## src/rtl/prog_clock_divider.sv

```systemverilog
// Programmable divider/tick generator: a divisor written through a shadow register takes effect only at a wrap or restart.
// All outputs are registered, so no input reaches an output combinationally; pause holds the whole count state.
module prog_clock_divider #(
  parameter int unsigned CNT_W       = 16,
  parameter int unsigned DIV_DEFAULT = 1000
) (
  input  logic             clk_i,
  input  logic             rst_n_i,
  input  logic             en_i,
  input  logic             clr_i,
  input  logic             div_we_i,
  input  logic [CNT_W-1:0] div_in_i,
  input  logic             mode_i,
  output logic             cout_o,
  output logic             tick_o,
  output logic [CNT_W-1:0] count_o,
  output logic [CNT_W-1:0] div_cur_o,
  output logic             div_err_o
);

  logic [CNT_W-1:0] count_q, count_d;
  logic [CNT_W-1:0] div_q, div_d;
  logic [CNT_W-1:0] shadow_q, shadow_d;
  logic             pend_q, pend_d;
  logic             tick_q, tick_d;
  logic             cout_q, cout_d;
  logic             err_q, err_d;

  logic             at_end;
  logic             wrap;
  logic             apply;
  logic             wr_ok;

  assign at_end = (count_q == div_q - CNT_W'(1));
  assign wrap   = en_i && !clr_i && at_end;
  assign apply  = clr_i || wrap;
  assign wr_ok  = div_we_i && (div_in_i >= CNT_W'(2));

  always_comb begin
    count_d  = count_q;
    div_d    = div_q;
    shadow_d = shadow_q;
    pend_d   = pend_q;
    tick_d   = tick_q;
    cout_d   = cout_q;
    err_d    = 1'b0;

    // Apply uses the shadow value from before this edge; a write on the same edge stays pending.
    if (apply) begin
      if (pend_q) begin
        div_d = shadow_q;
      end
      pend_d = 1'b0;
    end

    if (div_we_i) begin
      if (wr_ok) begin
        shadow_d = div_in_i;
        pend_d   = 1'b1;
      end else begin
        err_d = 1'b1;
      end
    end

    if (clr_i) begin
      count_d = '0;
      tick_d  = 1'b0;
      cout_d  = 1'b0;
    end else if (en_i) begin
      if (wrap) begin
        count_d = '0;
        tick_d  = 1'b1;
      end else begin
        count_d = count_q + CNT_W'(1);
        tick_d  = 1'b0;
      end
      cout_d = mode_i ? (count_d >= (div_d >> 1)) : tick_d;
    end
  end

  always_ff @(posedge clk_i or negedge rst_n_i) begin
    if (!rst_n_i) begin
      count_q  <= '0;
      div_q    <= CNT_W'(DIV_DEFAULT);
      shadow_q <= CNT_W'(DIV_DEFAULT);
      pend_q   <= 1'b0;
      tick_q   <= 1'b0;
      cout_q   <= 1'b0;
      err_q    <= 1'b0;
    end else begin
      count_q  <= count_d;
      div_q    <= div_d;
      shadow_q <= shadow_d;
      pend_q   <= pend_d;
      tick_q   <= tick_d;
      cout_q   <= cout_d;
      err_q    <= err_d;
    end
  end

  assign count_o   = count_q;
  assign div_cur_o = div_q;
  assign tick_o    = tick_q;
  assign cout_o    = cout_q;
  assign div_err_o = err_q;

endmodule

```

## config.mk

```make
export PLATFORM = ihp-sg13g2
export DESIGN_NAME = prog_clock_divider
export DESIGN_NICKNAME = d
export VERILOG_FILES = /design/src/rtl/prog_clock_divider.sv
export SDC_FILE = /design/constraint.sdc
export NUM_CORES = 1
export LEC_CHECK = 0
export ABC_AREA = 1
export BUFFER_PORTS_ARGS = -buffer_cell sg13g2_buf_2
export CAP_MARGIN = 25
export CORE_AREA = 20 20 121 124
export CTS_CLUSTER_SIZE = 5
export DETAILED_ROUTE_END_ITERATION = 10
export DIE_AREA = 0 0 141 144
export PLACE_DENSITY = 0.78
export REMOVE_ABC_BUFFERS = 1
export SLEW_MARGIN = 30
export SYNTH_ARGS = -nofsm -noshare
export SYNTH_HDL_FRONTEND = slang
export SYNTH_SLANG_ARGS = --single-unit
```

## constraint.sdc

```tcl
create_clock -name clk_i -period 2.6 [get_ports clk_i]
set_input_delay 0.13 -clock clk_i [delete_from_list [all_inputs] [get_ports clk_i]]
set_output_delay 0.13 -clock clk_i [all_outputs]
set_load 0.05 [all_outputs]
```

==> results.md, run 1 <==
- The buffer type at the clock tree root is sg13g2_buf_4.
- The count of final setup violators is 1.
- TritonCTS built the clock tree.
- The final weighted congestion of routability-driven global placement is approximately 0.54.
- The destination of the worst hold path is shadow_q[6].
- The worst pin sits at a relative slew slack of 89.1%.
- The total via count after detailed routing is 2869.
- The routed wire length per instance is 22.8 um.
- Of the cells placed in the final design, the portion with a size suffix greater than 1 is a little over a fifth.
- The die extent in x is 141 um.
- For this run, the number of Yosys warnings is 1.
- The worst setup path is captured at a register.
- In this run, post-CTS hold repair placed 0 buffers.
- The count of distinct cell types in the synthesized netlist is 29.
- Setup repair after global routing could not meet its margin everywhere.
- The number of sinks driven by the clock tree is 52.
- After detailed routing, the Metal4 layer carries 435 um of wire.
- No sink is reached through more buffers than the 2 on the longest clock path.
- The sort of element at the start of the critical path is a register.
- The die height is approximately 140 um.
- Using the TritonRoute via totals, the vias-per-cell ratio works out to 5.89.
- The total inserted antenna cells is 0.
- The final number of max-transition violations was 0.
- The number of cells produced by synthesis is 387.
- The count of input and output buffers is 56.
- In the detailed route, the total length drawn on Metal3 is 5010 um.
- The number of maximum-capacitance violations is 0.
- After routing, the total negative slack on setup checks comes to -35.6 ps.
- The first-pass detailed-route iteration total is 4.
- At the worst endpoint, the arrival time is 2750 ps.
- The area added between synthesis and finish is 17.3%.
- The remaining routing DRC violations is 0.
- The starting density of the core is 55.4%.
- Of all nets on the critical path, the largest fanout is 6.
- After detailed placement, the total cell area comes to 6150 sq um.
- The final period demand of the worst path is 2640 ps.
- The count of nets left with antenna violations once routing finished came out at 0.
- Dividing the final minimum period by the clock period gives 101%.
- The startpoint of the lowest-slack hold path is div_in_i[6].
- The worst register-to-register path has a depth of 22.
- Counting flops and latches in the post-synthesis netlist gives 52.
- The static leakage is 250 nW.
- The via count of the first global-routing pass came to roughly 2800.
- The data required time at the worst endpoint is 2720 ps.
- The fraction of the yosys area taken by sequential cells is 46.4%.
- The initial antenna violation count was 0.
- The first global-routing pass estimated 17500 um of wire.
- The flow ran to the end, but the final reports show violations.
- The register-to-register path setup slack is -40 ps.
- The number of H-tree levels is 3.
- The placeable core area is 9910 sq um.
- The aggregate global-route resource usage is 7.70%.
- The final hold violation count is 0.
- The filler cells instantiated in the layout total between 500 and 600.
- Wires add up to between 10000 and 15000 um.
- In this run the power density over the cells is 279 nW/um^2.
- The hold-critical path depth is 2.
- The tap cell count is 0.
- The worst hold path belongs to the class primary input to register.
- The maximum frequency from static timing analysis is 379 MHz.
- In this run the critical register-to-register path is launched from div_cur_o[0].
- The final standard cell area without fillers is 6430 sq um.
- The post-synthesis instance area is ~5500 sq um.
- Across the routed clock network, the largest skew measured is 4.31 ps.
- 57 I/O pins were placed.
- After global routing the overflow that remains totals 0.
- The critical path is of the register to register type.
- The number of core rows is 26.
- Once routing completed, OpenROAD measured the worst setup slack at -35.6 ps.
- The die covers 20300 sq um.
- In the layout the commonest cells are sg13g2_nand2_1 (96), sg13g2_buf_2 (64), sg13g2_dfrbpq_1 (50).
- The worst-case IR drop observed on VDD is 2.79 mV.
- The number of clock buffers added by TritonCTS is 9.
- The max-fanout violation count came to 0.
- The average instance area after synthesis is 14.2 sq um.
- The library cell used most frequently in the layout, excluding fill and tap cells, is sg13g2_nand2_1.
- The largest net degree at the start of global routing is 9.
- The detailed router put a total of approximately 5700 um of wire on Metal2.
- The worst setup path startpoint is div_cur_o[0].
- At the pin with the least slew margin, the transition time is between 200 and 300 ps.
- After the last flow step, the layout net total stands at a little over 500.
- The insertion delay to the later sink of the worst-skew pair is 230 ps.
- The checks that failed: setup timing.
- The clock transition at the registers of the reported paths is about 50 ps.
- The worst flop-to-flop path endpoint is cout_o.
- After legalization and detailed placement, the total HPWL measured around 9100 um.
- In this run, the number of DRC markers left after iteration 0 of detailed routing was 134.
-- per-stage QoR --
step | util, % | power (mW) | std cells | hold slack, ps | setup WS [ps]
final | 64.9 | 1.80 | 487 | 44.1 | -35.6
after global routing | 64.9 | 1.87 | 487 | 15.7 | -291
after CTS | 63.8 | 1.79 | 482 | 31.8 | 3.54
after detailed placement | 62.1 | 1.49 | 468 | 283 | -19.6
after global placement | 62.1 | 1.49 | 468 | 281 | 46.5
after floorplan | - | 1.38 | 379 | 211 | -373
-- area by class of cell --
type / instances / area [sq um] / share of cell area, %
Clock buffer: 9 / 131 / 2.03
Timing Repair Buffer: 95 / 844 / 13.1
Clock inverter: 4 / 21.8 / 0.338
Inverter: 46 / 254 / 3.95
Sequential cell: 52 / 2550 / 39.7
Multi-Input combinational cell: 281 / 2630 / 40.9
-- what timing repair did --
action / in CTS / in global routing
resized for setup: 2 / 22
pin swaps: 1 / 11
endpoints found under the setup margin: 1 / 1
setup buffers: 1 / 5
-- Yosys cell counts, drive strengths merged --
master	number	area, sq um
a21o	1	12.7
a21oi	18	185
a221oi	1	14.5
a22oi	4	43.4
and2	1	9.07
and3	1	12.7
buf	8	98.0
dfrbpq	52	2550
inv	46	250
mux2	10	181
nand2	104	762
nand2b	8	72.6
nand3	17	154
nand3b	2	25.4
nand4	4	43.5
nor2	38	287
nor2b	6	54.4
nor3	10	112
nor4	4	54.4
o21ai	35	318
xnor2	15	218
xor2	2	29.0
-- registers in the layout (all words and copies together), names as in the netlist --
name / cells
shadow_q: 16
tick_o: 1
count_o: 16
pend_q: 1
cout_o: 1
div_err_o: 1
div_cur_o: 16
-- power breakdown --
group	internal (mW)	total [mW]	switching [mW]
combinational	0.114	0.329	0.215
sequential	1.14	1.17	0.0279
clock	0.132	0.299	0.167
total	1.39	1.80	0.410
-- routing by layer --
| layer | global-route usage, % | part of all wire [%] |
|---|---|---|
| Metal5 | 0 | 0 |
| Metal4 | 0 | 3.9 |
| Metal3 | 12.3 | 45 |
| Metal2 | 19.2 | 51 |
-- logic make-up (layout without fill, tap and decap cells) --
kind of cell              Yosys count  count (layout)  synth area share (%)
and+or+nand+nor                   195             195                  28.9
AOI/OAI and AO/OA                  59              59                  10.5
buffers and inverters              54             154                  6.35
DFF                                52              52                  46.4
xor gates and xnor gates           17              17                  4.50
muxes                              10              10                  3.31
-- worst max-delay path: stages, from the launching register on --
cell,delay [ps]
sg13g2_dfrbpq_2,200
sg13g2_nor2_2,70
sg13g2_nand3_1,130
sg13g2_nor3_2,130
sg13g2_nand3_1,100
sg13g2_buf_4,110
sg13g2_nor3_2,70
sg13g2_nand3_1,140
sg13g2_nand2_1,80
sg13g2_nand2_2,50
sg13g2_xnor2_1,90
sg13g2_nor2b_2,130
sg13g2_nand3_1,160
sg13g2_buf_2,150
sg13g2_buf_1,130
sg13g2_buf_2,140
sg13g2_o21ai_1,60
sg13g2_nand2b_1,130
sg13g2_o21ai_1,100
sg13g2_a221oi_1,190
sg13g2_nand2_1,90
sg13g2_nand2_1,40
sg13g2_nand2_1,50
-- how the worst max path moves through the flow --
stage          endpoint  slack (ps)  depth (start not counted)
4_1_cts          cout_o           4                         30
3_5_place_dp     cout_o         -20                         26
6_report         cout_o         -40                         22
5_1_grt          cout_o        -290                         32
3_3_place_gp     cout_o          50                         30
2_1_floorplan    cout_o        -370                         28
(Power assumes the default switching activity.)
==> inputs of run 2 (changes only) <==
--- a/config.mk
+++ b/config.mk
@@ -5,14 +5,13 @@
 export SDC_FILE = /design/constraint.sdc
 export NUM_CORES = 1
 export LEC_CHECK = 0
-export ABC_AREA = 1
 export BUFFER_PORTS_ARGS = -buffer_cell sg13g2_buf_2
 export CAP_MARGIN = 25
-export CORE_AREA = 20 20 121 124
+export CORE_AREA = 20 20 136 139
 export CTS_CLUSTER_SIZE = 5
 export DETAILED_ROUTE_END_ITERATION = 10
-export DIE_AREA = 0 0 141 144
-export PLACE_DENSITY = 0.78
+export DIE_AREA = 0 0 156 159
+export PLACE_DENSITY = 0.75
 export REMOVE_ABC_BUFFERS = 1
 export SLEW_MARGIN = 30
 export SYNTH_ARGS = -nofsm -noshare
==> run 2 against run 1 <==
The run now ends clean. Area after synthesis rose by 31%. Sequential share of layout area fell by 6.4 points. Register-to-register slack better by 220 ps. First-iteration DRC count increased by 120%. Count of clock-buffer cells in the layout stayed put. Die area increased by 22%. Clock power about the same. Worst setup slack improved by 220 ps. Wire length grew 38%. Worst hold slack got worse by 5.6 ps. Global-route usage rose by 0.81 points. Via count increased by 36%. Critical path type unchanged. Largest power group unchanged.
==> results.md, run 2 <==
- The areal power density over the cells came to 253 nW/um^2 (was 279 nW/um^2).
- The type of the worst setup path is register to register (unchanged).
- The number of core rows is 30 (was 26).
- The number of non-filler instances in the completed layout came to 573 (was 487).
- The initial antenna violation count came to 0 (unchanged).
- The count of distinct cell types in the synthesized netlist is 37 (was 29).
- The final period demand of the worst path is 2420 ps (was 2640 ps).
- The combinational power share is 21.1% (was 18.3%).
- The first-pass detailed-route iteration total came to 5 (was 4).
- The startpoint of the lowest-slack hold path is div_in_i[3] (was div_in_i[6]).
- The routed via count divided by cell count is 6.82 (was 5.89).
- The number of nets in the layout is 593 (was 507).
- The final-layout worst hold slack came to 38.5 ps (was 44.1 ps).
- The global route total overflow is 0 (unchanged).
- The share of the synthesized area in the top cell type came to 35.4% (was 46.4%).
- The via count of the first global-routing pass was 3740 (was 2791).
- The area added between synthesis and finish is 6.35% (was 17.3%).
- The type of the most critical hold path is primary input to register (unchanged).
- The area enclosed by the die boundary came to 24800 sq um (was 20300 sq um).
- The total via count after detailed routing came to 3905 (was 2869).
- The worst ir drop on vdd was 3.64 mV (was 2.79 mV).
- The insertion delay to the later sink of the worst-skew pair came to 240 ps (was 230 ps).
- The final-layout setup total negative slack came to 0 ps (was -35.6 ps).
- The biggest area consumer among synthesized cells is sg13g2_dfrbpq_1 (unchanged).
- The cell internal power dissipation came to 1.44 mW (was 1.39 mW).
- The tap cell count is 0 (unchanged).
- The sort of element at the start of the critical path is a register (unchanged).
- The launch point of the worst reg-to-reg path was count_o[3] (was div_cur_o[0]).
- The post-synthesis instance area is 7200 sq um (was 5480 sq um).
- The number of maximum-capacitance violations is 0 (unchanged).
- The clock transition at the registers of the reported paths came to 50 ps (about the same).
- The number of clock buffers inserted by TritonCTS came to 9 (unchanged).
- The cell count after placement came to 559 (was 468).
- Top cell types by occurrence after synthesis: sg13g2_dfrbpq_1 (52), sg13g2_o21ai_1 (49), sg13g2_nand2_1 (44), sg13g2_nor2_1 (39), sg13g2_nand3_1 (32) (was sg13g2_nand2_1 (102), sg13g2_dfrbpq_1 (52), sg13g2_inv_1 (46), sg13g2_nor2_1 (35), sg13g2_o21ai_1 (35)).
- The clock network fraction of total power is 15.7% (was 16.7%).
- The total inserted antenna cells is 0 (unchanged).
- The maximum frequency from static timing analysis is 414 MHz (was 379 MHz).
- The starting density of the core is 54.9% (was 55.4%).
- Area contributors post-synth: sg13g2_dfrbpq_1 (35%), sg13g2_o21ai_1 (6.2%), sg13g2_mux2_1 (6.1%) (was sg13g2_dfrbpq_1 (46%), sg13g2_nand2_1 (13%), sg13g2_o21ai_1 (5.8%)).
- The number of cells produced by synthesis is 502 (was 387).
- The worst setup skew after layout is 7.50 ps (was 4.31 ps).
- The maximum buffer depth of the clock tree is 2 (unchanged).
- The placeable core area came to 13100 sq um (was 9910 sq um).
- The max-fanout violation count is 0 (unchanged).
- The final weighted congestion of routability-driven global placement is 0.494 (was 0.543).
- The buffer type at the clock tree root was sg13g2_buf_4 (unchanged).
- The fraction of the yosys area taken by sequential cells is 35.4% (was 46.4%).
- The count of final setup violators is 0 (was 1).
- The static leakage was 368 nW (was 250 nW).
- The total routed wirelength is 15300 um (was 11100 um).
- The global-route wire length before repair was 24600 um (was 17500 um).
- The largest net degree at the start of global routing was 9 (unchanged).
- The final number of max-transition violations was 0 (unchanged).
- The layout cell share with drive strength beyond 1 is 13.6% (was 21.6%).
- The measured slew at the worst slew-check pin is 327 ps (was 274 ps).
- The most used flip-flop cell after synthesis is sg13g2_dfrbpq_1 (unchanged).
- The number of H-tree levels is 3 (unchanged).
- The most used standard cell by instance count after synthesis was sg13g2_dfrbpq_1 (was sg13g2_nand2_1).
- The net switching power of the design is 488 uW (was 410 uW).
- The worst setup path startpoint is count_o[3] (was div_cur_o[0]).
- The routed wire length per instance was 26.8 um (was 22.8 um).
- The remaining antenna violation count was 0 (unchanged).
- The die height is 159 um (was 144 um).
- The CTS tree is done (unchanged).
- The count of input and output buffers came to 56 (unchanged).
- The remaining routing DRC violations is 0 (unchanged).
- Unrepaired setup endpoints after global routing: no (was yes).
- The HPWL after detailed placement is 12300 um (was 9060 um).
- The aggregate global-route resource usage came to 8.51% (was 7.70%).
- The type of destination of the critical path is a register (unchanged).
- Leading cell types in the layout, fill and taps excluded: sg13g2_buf_2 (56), sg13g2_dfrbpq_1 (52), sg13g2_o21ai_1 (49) (was sg13g2_nand2_1 (96), sg13g2_buf_2 (64), sg13g2_dfrbpq_1 (50)).
- The data required time at the worst endpoint is 2710 ps (was 2720 ps).
- The die extent in x is 156 um (was 141 um).
- The DRC marker count from the first detailed-route iteration is 299 (was 134).
- The count of warnings emitted by yosys is 1 (unchanged).
- The number of hold buffers added after CTS is 0 (unchanged).
- The worst endpoint data arrival time came to 2520 ps (was 2750 ps).
- The top fanout value on the critical path is 8 (was 6).
- The register share of total power is 63.3% (was 65.1%).
- The final standard cell area without fillers was 7650 sq um (was 6430 sq um).
- The number of placed I/O pins is 57 (unchanged).
- The area after detailed placement came to 7490 sq um (was 6150 sq um).
- The final hold violation count is 0 (unchanged).
- The remaining max-slew budget at the tightest pin was 86.9% (was 89.1%).
- The fraction of power spent switching nets is 25.2% (was 22.8%).
- The number of register bits inferred by synthesis is 52 (unchanged).
- The number of sinks driven by the clock tree is 52 (unchanged).
- The most common cell after layout, fill and taps aside was sg13g2_buf_2 (was sg13g2_nand2_1).
- The average instance area after synthesis is 14.3 sq um (was 14.2 sq um).
- The final critical-path share of the clock period is 92.9% (was 101%).
- Outcome: finished clean (was finished, violations left).
run 2: changes by cell type after synthesis, moves of 10 or more:
| cell | previous run | this run |
|---|---|---|
| sg13g2_inv_1 | 46 | 21 |
| sg13g2_nand3_1 | 17 | 32 |
| sg13g2_nand2_1 | 102 | 44 |
| sg13g2_a22oi_1 | 4 | 18 |
| sg13g2_mux2_1 | 10 | 24 |
| sg13g2_buf_1 | 5 | 21 |
| sg13g2_buf_2 | 0 | 11 |
| sg13g2_nand2b_1 | 8 | 18 |
| sg13g2_and2_1 | 1 | 13 |
| sg13g2_o21ai_1 | 35 | 49 |
| sg13g2_a21oi_1 | 14 | 27 |
run 2: logic make-up (layout without fill, tap and decap cells):
logic type,after synthesis,in the layout,synth area share [%]
DFF,52,52,35.4
xor gates and xnor gates,23,23,4.64
and+or+nand+nor,227,227,29.3
AOI/OAI and AO/OA,108,108,14.9
muxes,25,25,6.33
buffers and inverters,67,138,9.36
run 2: critical path: stages (launching register included):
cell and delay (ps):
sg13g2_dfrbpq_1 300, sg13g2_and4_1 310, sg13g2_nand4_1 320, sg13g2_nor2_2 160, sg13g2_xnor2_1 210, sg13g2_nand2_1 90, sg13g2_o21ai_1 70, sg13g2_nand3_1 110
sg13g2_o21ai_1 110, sg13g2_nand4_1 200, sg13g2_nor4_2 180, sg13g2_a22oi_1 130, sg13g2_o21ai_1 110
run 2: power groups by stage:
stage / Sequential, mW / Combinational (mW) / Clock, mW
floorplan: 1.27 / 0.226 / 0
global placement: 1.23 / 0.398 / 0
detailed placement: 1.24 / 0.404 / 0
CTS: 1.22 / 0.406 / 0.311
global route: 1.23 / 0.440 / 0.339
finish: 1.22 / 0.407 / 0.302
run 2: what timing repair did:
action,CTS,global route
endpoints found under the hold margin,0,0
setup buffers,0,1
gates resized for setup,0,0
setup endpoints to repair,0,9
run 2: final cells by class:
class,instances,area (sq um)
clock buffer,9,131
sequential,52,2550
multi-input combinational,383,3980
fill,762,5460
timing repair buffer,104,864
inverter,21,114
clock inverter,4,21.8
run 2: final timing paths:
check                              end  slack (ps)  depth (start not counted)
hold / removal             shadow_q[3]          40                          2
setup / recovery                cout_o         180                         12
setup reg to reg                cout_o         180                         12
hold reg to reg            shadow_q[8]         300                          2
max in group asynchronous  count_o[14]        1720                          4
min in group asynchronous  shadow_q[0]         110                          1
run 2: metal layers:
layer | global-route usage, % | up-vias | wire length, um
Metal1 | - | 1930 | -
Metal2 | 21.9 | 1786 | 7780
Metal3 | 13.0 | 183 | 6600
Metal4 | 0.127 | 6 | 914
Metal5 | 0.0144 | - | 34
run 2: stage by stage:
step                      power [mW]  util, %  worst slack (ps)
after floorplan                 1.50        -               210
after global placement          1.63     57.1               297
after detailed placement        1.64     57.1               166
after CTS                       1.94     58.2               148
after global routing            2.01     58.3              6.14
final                           1.93     58.3               184
